[config.mk]
export PLATFORM = ihp-sg13g2
export DESIGN_NAME = scrambler_seq_ctrl
export DESIGN_NICKNAME = d
export VERILOG_FILES = /design/src/rtl/scrambler_seq_ctrl_pkg.sv /design/src/rtl/scrambler_seq_ctrl_core.sv /design/src/rtl/scrambler_seq_ctrl.sv
export SDC_FILE = /design/constraint.sdc
export NUM_CORES = 1
export LEC_CHECK = 0
export ABC_AREA = 1
export BUFFER_PORTS_ARGS = -buffer_cell sg13g2_buf_2
export CORE_UTILIZATION = 45
export DETAILED_ROUTE_END_ITERATION = 6
export PLACE_DENSITY = 0.66
export SYNTH_ARGS = -nofsm -noshare
export SYNTH_HDL_FRONTEND = slang
export SYNTH_SLANG_ARGS = --single-unit
[constraint.sdc]
create_clock -name clk -period 1.7 [get_ports clk]
set_input_delay 0.34 -clock clk [delete_from_list [all_inputs] [get_ports clk]]
set_output_delay 0.34 -clock clk [all_outputs]
set_load 0.02 [all_outputs]
[src/rtl/scrambler_seq_ctrl_pkg.sv]
// rtl/scrambler_seq_ctrl_pkg.sv - shared types and defaults for the scrambler run sequencer
package scrambler_seq_ctrl_pkg;

   localparam int DEF_W     = 5;
   localparam int DEF_LEN_W = 4;

   typedef enum logic [1:0] {
      ST_IDLE  = 2'd0,
      ST_CLEAR = 2'd1,
      ST_RUN   = 2'd2,
      ST_CHECK = 2'd3
   } state_e;

   localparam logic [DEF_W-1:0] SIG_ZERO = '0;

endpackage

[src/rtl/scrambler_seq_ctrl_core.sv]
// rtl/scrambler_seq_ctrl_core.sv - input/output scrambler chains with synchronous clear and enable
module scrambler_core
   import scrambler_seq_ctrl_pkg::*;
#(
   parameter int W = DEF_W
)(
   input  logic         clk,
   input  logic         rst,
   input  logic         clr,
   input  logic         en,
   input  logic [W-1:0] x,
   output logic [W-1:0] a,
   output logic [W-1:0] b,
   output logic [W-1:0] a_nxt,
   output logic [W-1:0] b_nxt
);

   // Chain element i sits in vector bit W-1-i, so a right shift moves element i-1 into i
   // and bit 0 is the last element, whose feedback enters elements 0 and 1.
   localparam logic [W-1:0] TAPS = W'(3) << (W - 2);

   always_comb begin
      a_nxt = x ^ (a >> 1) ^ (TAPS & {W{a[0]}});
      b_nxt = ~a ^ (b >> 1) ^ (TAPS & {W{b[0]}});
   end

   always_ff @(posedge clk) begin
      if (rst || clr) begin
         a <= '0;
         b <= '0;
      end else if (en) begin
         a <= a_nxt;
         b <= b_nxt;
      end
   end

endmodule

[src/rtl/scrambler_seq_ctrl.sv]
// rtl/scrambler_seq_ctrl.sv - sequences a scrambler run (clear, run len cycles, compare signatures)
module scrambler_seq_ctrl
   import scrambler_seq_ctrl_pkg::*;
#(
   parameter int W     = DEF_W,
   parameter int LEN_W = DEF_LEN_W
)(
   input  logic             clk,
   input  logic             rst,
   input  logic             start,
   input  logic             abort,
   input  logic             mode_cnt,
   input  logic [W-1:0]     base,
   input  logic [LEN_W-1:0] len,
   input  logic [W-1:0]     exp_in,
   input  logic [W-1:0]     exp_out,
   output logic             busy,
   output logic             done,
   output logic             pass,
   output logic             err,
   output logic [W-1:0]     sig_in,
   output logic [W-1:0]     sig_out
);

   localparam logic [W-1:0] ZERO_W = W'(SIG_ZERO);

   state_e           state;
   logic [LEN_W-1:0] run_k;

   logic             cfg_mode;
   logic [W-1:0]     cfg_base;
   logic [LEN_W-1:0] cfg_len;
   logic [W-1:0]     cfg_exp_in;
   logic [W-1:0]     cfg_exp_out;

   logic             in_clear;
   logic             in_run;
   logic             abort_hit;
   logic             run_last;
   logic             start_ok;
   logic             start_bad;

   logic             core_clr;
   logic             core_en;
   logic [W-1:0]     core_x;
   logic [W-1:0]     chain_a;
   logic [W-1:0]     chain_b;
   logic [W-1:0]     chain_a_nxt;
   logic [W-1:0]     chain_b_nxt;

   assign busy = (state != ST_IDLE);

   always_comb begin
      in_clear  = (state == ST_CLEAR);
      in_run    = (state == ST_RUN);
      abort_hit = abort && (in_clear || in_run);
      run_last  = in_run && (run_k == (cfg_len - LEN_W'(1)));
      start_ok  = (state == ST_IDLE) && start && (len != '0);
      start_bad = (state == ST_IDLE) && start && (len == '0);
      core_clr  = in_clear;
      // An aborted RUN cycle must not advance the chains so the captured signature matches them.
      core_en   = in_run && !abort;
      core_x    = ZERO_W;
      if (in_run) begin
         core_x = cfg_mode ? (cfg_base + W'(run_k)) : cfg_base;
      end
   end

   scrambler_core #(
      .W (W)
   ) u_core (
      .clk   (clk),
      .rst   (rst),
      .clr   (core_clr),
      .en    (core_en),
      .x     (core_x),
      .a     (chain_a),
      .b     (chain_b),
      .a_nxt (chain_a_nxt),
      .b_nxt (chain_b_nxt)
   );

   always_ff @(posedge clk) begin
      if (rst) begin
         state       <= ST_IDLE;
         run_k       <= '0;
         cfg_mode    <= 1'b0;
         cfg_base    <= '0;
         cfg_len     <= '0;
         cfg_exp_in  <= '0;
         cfg_exp_out <= '0;
         done        <= 1'b0;
         pass        <= 1'b0;
         err         <= 1'b0;
         sig_in      <= ZERO_W;
         sig_out     <= ZERO_W;
      end else begin
         done <= 1'b0;
         if (abort_hit) begin
            state   <= ST_IDLE;
            done    <= 1'b1;
            err     <= 1'b1;
            pass    <= 1'b0;
            sig_in  <= chain_a;
            sig_out <= chain_b;
         end else begin
            case (state)
               ST_IDLE: begin
                  if (start_bad) begin
                     done <= 1'b1;
                     err  <= 1'b1;
                     pass <= 1'b0;
                  end else if (start_ok) begin
                     cfg_mode    <= mode_cnt;
                     cfg_base    <= base;
                     cfg_len     <= len;
                     cfg_exp_in  <= exp_in;
                     cfg_exp_out <= exp_out;
                     pass        <= 1'b0;
                     err         <= 1'b0;
                     state       <= ST_CLEAR;
                  end
               end
               ST_CLEAR: begin
                  run_k <= '0;
                  state <= ST_RUN;
               end
               ST_RUN: begin
                  // Results are taken from the post-update chains so done lines up with CHECK.
                  if (run_last) begin
                     state   <= ST_CHECK;
                     done    <= 1'b1;
                     err     <= 1'b0;
                     pass    <= (chain_a_nxt == cfg_exp_in) && (chain_b_nxt == cfg_exp_out);
                     sig_in  <= chain_a_nxt;
                     sig_out <= chain_b_nxt;
                  end else begin
                     run_k <= run_k + LEN_W'(1);
                  end
               end
               ST_CHECK: begin
                  state <= ST_IDLE;
               end
               default: begin
                  state <= ST_IDLE;
               end
            endcase
         end
      end
   end

endmodule

Word-level counts from Yosys, hierarchy flattened:

Cells that the tools add are included.

* flip-flop bits (word level): 49
* input bits: 24
* logic and storage cells: 89

* add/subtract/negate cells: 3
* equality and inequality tests: 13
* multiplexer cells: 26
* bitwise gates (word level): 7
* reduce and logical (&&, ||, !) cells: 26

Operator list (number)
* 5-bit 2-to-1 mux: 8
* 3-bit AND reduction: 4
* 5-bit equality test: 2
* 2-bit nonzero test: 5
* 5-bit by 4-bit XOR with 5-bit output: 2
* 5-bit XOR: 2
* 1-bit 2-to-1 mux: 9
* 2-bit one-hot mux with 4 select lines: 1
* 4-bit one-hot mux with 2 select lines: 1
* 1-bit logical AND: 7
* 2-bit 2-to-1 mux: 3
* 2-bit != test (second input constant): 3
* 1-bit one-hot mux with 2 select lines: 3
* 5-bit by 4-bit adder with 5-bit output: 1
* 5-bit inverter: 1
* 4-bit by 1-bit adder with 4-bit output (second input constant): 1
* 2-bit equality test (second input constant): 2
* 4-bit equality test: 1
* 4-bit zero test: 1
* 4-bit 2-to-1 mux: 1
* 4-bit != test (second input constant): 1
* 4-bit AND reduction: 1
* 4-bit nonzero test: 1
* 4-bit by 1-bit subtractor with 4-bit output (second input constant): 1
* 11 further kinds: 13

Longest topological paths before layout:

Gate-level depths: netlist of the first run.

* depth after elaboration: 9
* depth in mapped cells: 14
* mapped depth without buffers: 14

By module:

From an unflattened synthesis of the first run, not the netlist that was laid out.

* cell total of the unflattened synthesis: 369
* area total of the unflattened synthesis: 5334.2 sq um

By module, submodules not included
* scrambler_seq_ctrl: instances 1, cells an instance 301, area an instance 4296.3 sq um, sequential area each 1910.6 sq um
* scrambler_core: instances 1, cells an instance 68, area an instance 1037.8 sq um, sequential area each 489.9 sq um

Worst setup path after synthesis of the first run:

OpenSTA, ideal clock, no wires.

* path kind: register to register
* start: reg run_k[1]
* end: reg pass
* arrival time: 1.122 ns
* required time: 1.577 ns
* slack: 0.455 ns
* stages on the path, launching flop included: 13
* buffers on the path: 0
* period minus slack after synthesis: 1.245 ns
* cell sequence: dfrbpq_1 -> xnor2_1 -> nand2b_1 -> nand2_2 -> nor2_2 -> nand3_1 -> nand2_1 -> nand3_1 -> nor2_1 -> nand3_1 -> nor2_1 -> nand2_1 -> a21oi_2

* cells in the longest elaborated chain, start to end: 9
* elaborated cells on any way between the ends: 13
* those cells by class: add/sub: 1; eq/ne: 3; mux: 4; bitwise: 2; reduce/logical: 3

Ends and longest elaborated chain
* start: declaration: line scrambler_seq_ctrl.sv:28 `logic [LEN_W-1:0] run_k;`
* start signal: assignment: line scrambler_seq_ctrl.sv:138 `run_k <= run_k + LEN_W'(1);`
* 5-bit by 4-bit adder with 5-bit output: line scrambler_seq_ctrl.sv:65 `core_x = cfg_mode ? (cfg_base + W'(run_k)) : cfg_base;`
* 5-bit 2-to-1 mux: line scrambler_seq_ctrl.sv:65
* 5-bit 2-to-1 mux: line scrambler_seq_ctrl.sv:64 `if (in_run) begin`
* 5-bit by 4-bit XOR with 5-bit output: line scrambler_seq_ctrl_core.sv:23 `a_nxt = x ^ (a >> 1) ^ (TAPS & {W{a[0]}});`
* 5-bit XOR: line scrambler_seq_ctrl_core.sv:23
* 5-bit equality test: line scrambler_seq_ctrl.sv:134 `pass <= (chain_a_nxt == cfg_exp_in) && (chain_b_nxt == cfg_exp_out);`
* 1-bit logical AND: line scrambler_seq_ctrl.sv:134
* 1-bit 2-to-1 mux: line scrambler_seq_ctrl.sv:130 `if (run_last) begin`
* 1-bit one-hot mux with 2 select lines: line scrambler_seq_ctrl.sv:107 `case (state)`
* end signal: assignment: line scrambler_seq_ctrl.sv:134
* end: declaration: line scrambler_seq_ctrl.sv:19 `output logic pass,`

Several ways; a longest one is shown, not always the timed one. The select of a mux whose other input is x is not followed.
A chain may end at the register's enable or synchronous reset.

Final worst setup path of the first run:

* start: reg cfg_mode
* end: reg pass

* cells in the longest elaborated chain, start to end: 8

Ends and longest elaborated chain
* start: declaration: line scrambler_seq_ctrl.sv:30 `logic cfg_mode;`
* start signal: assignment: line scrambler_seq_ctrl.sv:114 `cfg_mode <= mode_cnt;`
* 5-bit 2-to-1 mux: line scrambler_seq_ctrl.sv:65
* 5-bit 2-to-1 mux: line scrambler_seq_ctrl.sv:64
* 5-bit by 4-bit XOR with 5-bit output: line scrambler_seq_ctrl_core.sv:23
* 5-bit XOR: line scrambler_seq_ctrl_core.sv:23
* 5-bit equality test: line scrambler_seq_ctrl.sv:134
* 1-bit logical AND: line scrambler_seq_ctrl.sv:134
* 1-bit 2-to-1 mux: line scrambler_seq_ctrl.sv:130
* 1-bit one-hot mux with 2 select lines: line scrambler_seq_ctrl.sv:107

Every way passes these cells. The select of a mux whose other input is x is not followed.

==> results.sh, run 1 <==
export IMPL_seq_area_frac_synth_pct=49.0
export IMPL_clock_root_buffer="buf_4"
export IMPL_die_h_um=139
export IMPL_cts_setup_buffers=0
export IMPL_crit_family="simple AND/OR/NAND/NOR gates"
export IMPL_critPathBufInv=1
export IMPL_dieArea_sq_um=19400
export IMPL_finClkSkew_ns=0.00571
export IMPL_setup_violations=0
export IMPL_design_area_sq_um=5850
export IMPL_arrival_ns=1.62
export IMPL_worstPathRequired_ns=1.82
export IMPL_tightestPinTransition_ns=0.235
export IMPL_clk_path_buf_depth=2
export IMPL_postCtsHoldBufs=0
export IMPL_fmax_mhz=668
export IMPL_ir_worst_vdd_mv=3.41
export IMPL_crit_type="register to register"
export IMPL_overflow=0
export IMPL_synth_seq_cells=49
export IMPL_hold_viol=0
export IMPL_synthCells=339
export IMPL_post_place_ws_ns=0.187
export IMPL_rsz0062_at_grt="no"
export IMPL_routed_wl_um=9020
export IMPL_drv_fanout=0
export IMPL_cts_sinks=49
export IMPL_fin_nets=473
export IMPL_viasPerCell=5.30
export IMPL_num_antenna_cells=0
export IMPL_cpPeakStageDelay_ns=0.25
export IMPL_setup_ws_ns=0.203
export IMPL_yosysWarningCount=1
export IMPL_cts_clk_slew_worst_paths_ns=0.05
export IMPL_grt_pass1_vias=2517
export IMPL_path_cells="inv_1 > o21ai_1 > nand2_1 > xnor2_1 > xnor2_1 > nand3_1 > nor2_1 > nand3_1 > nor2_1 > nand2_1 > a21oi_2"
export IMPL_core_sq_um=10600
export IMPL_placed_area_sq_um=5680
export IMPL_n_fill_cell=635
export IMPL_cp_start_kind="register"
export IMPL_hp_class="input port to register"
export IMPL_drive_gt1_share_pct=12.6
export IMPL_finalMaxSlewViolations=0
export IMPL_grt_pass1_wl_um=14800
export IMPL_drtPass1Iterations=4
export IMPL_cts_tree="built"
export IMPL_ant_nets=0
export IMPL_synth_distinct_cells=24
export IMPL_drt_iter0_drc=135
export IMPL_htree_levels=3
export IMPL_placementRows=27
export IMPL_initial_utilization_pct=46.3
export IMPL_vias=2408
export IMPL_grt_max_degree=9
export IMPL_clkLatencyLatePin_ns=0.24
export IMPL_rrSetupSlack_ns=0.20
export IMPL_io_pins=38
export IMPL_io_buffer_count=37
export IMPL_worstSetupEndpointType="register"
export IMPL_cap_viol_max_count=0
export IMPL_area_growth_pct=19.5
export IMPL_metal4RoutedLength_um=214
export IMPL_min_period_over_period_pct=88.1
export IMPL_hold_ws_ns=0.262
export IMPL_gp_congestion=0.494
export IMPL_grt_usage_pct=6.76
export IMPL_cts_resized=0
export IMPL_status="completed"
export IMPL_grt_antenna_before_repair=0
export IMPL_wire_per_inst_um=19.9
export IMPL_slew_headroom_pct=90.6
export IMPL_cp_max_fo=7
export IMPL_fp_dieW_um=139
export IMPL_synth_area_sq_um=4900
export IMPL_period_needed_ns=1.50
export IMPL_drc_errors=0
export IMPL_cp_slowest_cell="dfrbpq_1"
export IMPL_avgSynthCellArea_sq_um=14.4
export IMPL_cellLeakagePower_uw=0.312
export IMPL_metal3_length_um=4290
export IMPL_hpwl_um=7340
export IMPL_finalSetupTns_ns=0
export IMPL_metal2_length_um=4520
export IMPL_powerDensity_nw_per_um2=413
export IMPL_cts_buffers=9
export IMPL_taps=0
## logic make-up (layout without fill, tap and decap cells)
| family | count (synthesis) | in the layout | synth area share (%) |
|---|---|---|---|
| other cells | 1 | 49 | 0.148 |
| compound gates | 96 | 96 | 18.5 |
| xor+xnor | 22 | 22 | 6.52 |
| simple gates | 116 | 116 | 19.2 |
| buf+inv | 55 | 122 | 6.64 |
| flops | 49 | 49 | 49.0 |
## flip-flops by register name, indices dropped and copies added (netlist names)
name / cells
cfg_base: 5
cfg_mode: 1
sig_out: 5
err: 1
cfg_exp_in: 5
sig_in: 5
pass: 1
u_core.a: 5
u_core.b: 5
state: 2
cfg_exp_out: 5
run_k: 4
done: 1
cfg_len: 4
## per-layer routing
| layer | global-route usage [%] | part of all wire [%] | vias up |
|---|---|---|---|
| Metal5 | 0 | 0 | - |
| Metal2 | 16.3 | 50 | 1035 |
| Metal4 | 0 | 2.4 | 0 |
| Metal3 | 11.3 | 48 | 37 |
| Metal1 | - | - | 1336 |
## worst reg2reg max path, delay by kind of cell, from the launching register on
family | cells | stage delay [ns]
AOI/OAI and AO/OA | 2 | 0.18
xor gates and xnor gates | 2 | 0.32
buffers and inverters | 1 | 0.12
DFF | 1 | 0.25
and+or+nand+nor | 6 | 0.51
## cell type report
class	count	area (sq um)	share of cell area, %
Sequential cell	49	2400	41.0
Tie cell	49	356	6.08
Timing Repair Buffer	61	513	8.78
Multi-Input combinational cell	234	2170	37.0
Inverter	45	247	4.22
Clock buffer	9	131	2.23
Clock inverter	7	38.1	0.651
## cell usage in the layout, fill, tap and decap left out
cell      instances
a21oi_2           1
nand2_1          49
nor2_1           24
buf_1            22
nand2_2           3
nor2_2            4
o21ai_1          31
a21oi_1          53
nand4_1           3
a22oi_1           9
xor2_1            3
a221oi_1          2
inv_1            51
nand3_1          21
nand3b_1          1
xnor2_1          19
and2_1            1
nor3_1            4
nand2b_1          5
buf_4             9
nor4_1            1
buf_2            39
dfrbpq_1         49
tiehi            49
inv_2             1
## Yosys cell counts (all sizes together)
cell type  instances  area [sq um]
dfrbpq            49          2400
nand2             52           388
nor2              28           214
xor2               3          43.5
and2               1          9.07
buf               10          78.0
inv               45           247
nand2b             5          45.4
tiehi              1          7.26
a221oi             2          29.0
nor4               1          10.9
o21ai             31           281
xnor2             19           276
nor3               4          36.3
nand3b             1          12.7
a22oi              9          97.6
a21oi             54           495
nand4              3          32.7
nand3             21           191
## final timing paths
path,end,from,cells after the start
max reg2reg,pass,cfg_mode,11
min,cfg_exp_in[2],exp_in[2],3
min reg2reg,cfg_exp_out[1],cfg_exp_out[1],2
max,pass,cfg_mode,11
## stage by stage
step / instances / power [uW] / utilization (%)
floorplan: 387 / 1870 / -
global placement: 438 / 1960 / 53.7
detailed placement: 438 / 1960 / 53.7
CTS: 454 / 2430 / 55.3
global route: 454 / 2530 / 55.3
finish: 454 / 2420 / 55.3
## power by group
| group | switching (uW) | internal, uW | total [uW] |
|---|---|---|---|
| clock | 268 | 208 | 476 |
| combinational | 175 | 99.3 | 274 |
| sequential | 30.4 | 1640 | 1670 |
| total | 474 | 1940 | 2420 |
No activity file was read; power rests on OpenSTA's default activity.
==> inputs of run 2 (changes only) <==
CORE_UTILIZATION = 40   (was 45)
PLACE_DENSITY = default   (was 0.66)
==> results.sh, run 2 (synthesized netlist as in run 1, its figures left out) <==
export IMPL_cts_resized=0
export IMPL_fin_nets=469
export IMPL_core_sq_um=11600
export IMPL_worstPathRequired_ns=1.81
export IMPL_ir_worst_vdd_mv=4.27
export IMPL_powerDensity_nw_per_um2=417
export IMPL_cts_setup_buffers=0
export IMPL_status="completed"
export IMPL_grt_antenna_before_repair=0
export IMPL_routed_wl_um=9570
export IMPL_rrSetupSlack_ns=0.24
export IMPL_cts_tree="built"
export IMPL_setup_ws_ns=0.235
export IMPL_cts_clk_slew_worst_paths_ns=0.06
export IMPL_grt_pass1_wl_um=15700
export IMPL_drv_fanout=0
export IMPL_taps=0
export IMPL_ant_nets=0
export IMPL_min_period_over_period_pct=86.2
export IMPL_final_core_util_pct=50.0
export IMPL_stdcell_count=450
export IMPL_slew_headroom_pct=88.4
export IMPL_clk_path_buf_depth=2
export IMPL_power_uw=2420
export IMPL_grt_max_degree=9
export IMPL_period_needed_ns=1.46
export IMPL_grt_pass1_vias=2625
export IMPL_cellLeakagePower_uw=0.381
export IMPL_die_h_um=146
export IMPL_dp_cells=434
export IMPL_grt_usage_pct=6.49
export IMPL_critPathBufInv=3
export IMPL_overflow=0
export IMPL_cp_slowest_cell="dfrbpq_1"
export IMPL_vias=2485
export IMPL_cap_viol_max_count=0
export IMPL_htree_levels=3
export IMPL_num_antenna_cells=0
export IMPL_crit_type="register to register"
export IMPL_crit_family="simple AND/OR/NAND/NOR gates"
export IMPL_cts_buffers=9
export IMPL_io_pins=38
export IMPL_rsz0062_at_grt="no"
export IMPL_dieArea_sq_um=21200
export IMPL_drtPass1Iterations=4
export IMPL_path_cells="inv_2 > nand2_2 > inv_1 > nor2_1 > nor2_1 > nor2_1 > buf_1 > a221oi_1 > nor2_1"
export IMPL_arrival_ns=1.57
export IMPL_gp_congestion=0.493
export IMPL_postCtsHoldBufs=0
export IMPL_tightestPinTransition_ns=0.291
export IMPL_finalMaxSlewViolations=0
export IMPL_io_buffer_count=37
export IMPL_viasPerCell=5.52
export IMPL_hold_viol=0
export IMPL_placementRows=28
export IMPL_cp_start_kind="register"
export IMPL_drc_errors=0
export IMPL_finClkSkew_ns=0.00876
export IMPL_fmax_mhz=683
export IMPL_drt_iter0_drc=155
export IMPL_area_growth_pct=18.8
export IMPL_setup_violations=0
export IMPL_cts_sinks=49
export IMPL_cp_common_cell="nor2_1"
export IMPL_initial_utilization_pct=42.1
export IMPL_finalSetupTns_ns=0
export IMPL_layout_commonest_cell="a21oi_1"
export IMPL_clock_root_buffer="buf_4"
export IMPL_clkLatencyLatePin_ns=0.24
export IMPL_wire_per_inst_um=21.3
export IMPL_post_place_ws_ns=0.172
export IMPL_fp_dieW_um=146
export IMPL_cp_max_fo=8
export IMPL_drive_gt1_share_pct=12.0
export IMPL_hp_class="input port to register"
export IMPL_hpwl_um=7710
export IMPL_worstSetupEndpointType="register"
export IMPL_final_cell_mix="53 x a21oi_1, 51 x inv_1, 49 x nand2_1, 49 x dfrbpq_1, 49 x tiehi"
export IMPL_cpPeakStageDelay_ns=0.20
==> run 2: changes by cell type in the layout (fill, tap and decap cells not counted) <==
cell / change
buf_1: -2
nor2_1: +1
buf_2: -2
nor2_2: -1
==> run 2: worst register-to-register path, stage delays in order, from the launching register on <==
cell and delay, ns:
dfrbpq_1 0.20, inv_2 0.04, nand2_2 0.11, inv_1 0.14, nor2_1 0.09, nor2_1 0.20
nor2_1 0.14, buf_1 0.18, a221oi_1 0.17, nor2_1 0.07
==> run 2: power breakdown <==
part / internal [uW] / switching (uW)
Combinational: 96.6 / 180
Sequential: 1630 / 31.1
Clock: 208 / 274
Total: 1940 / 485
==> run 2: final timing paths <==
| kind | endpoint | cells after the start | from |
|---|---|---|---|
| setup / recovery | sig_in[2] | 9 | state[0] |
| hold / removal | cfg_exp_in[0] | 3 | exp_in[0] |
| setup reg to reg | sig_in[2] | 9 | state[0] |
| hold reg to reg | err | 2 | err |
==> run 2: final cells by class <==
class	count	area, sq um
timing repair buffer	57	481
clock inverter	7	38.1
inverter	45	247
sequential	49	2400
fill	705	5820
clock buffer	9	131
tie	49	356
multi-input combinational	234	2160
==> run 2: stage by stage <==
step / hold WS (ns) / cell area, sq um
2_1_floorplan: 0.280 / 5240
3_3_place_gp: 0.292 / 5650
3_5_place_dp: 0.293 / 5650
4_1_cts: 0.259 / 5820
5_1_grt: 0.251 / 5820
6_report: 0.272 / 5820
==> run 2: routing by layer <==
| layer | vias up | wire length (um) | part of all wire (%) | GRT usage, % |
|---|---|---|---|---|
| Metal4 | 0 | 236 | 2.5 | 0.195 |
| Metal5 | - | 0 | 0 | 0 |
| Metal2 | 1107 | 4650 | 49 | 15.2 |
| Metal3 | 46 | 4690 | 49 | 11.1 |
| Metal1 | 1332 | - | - | - |
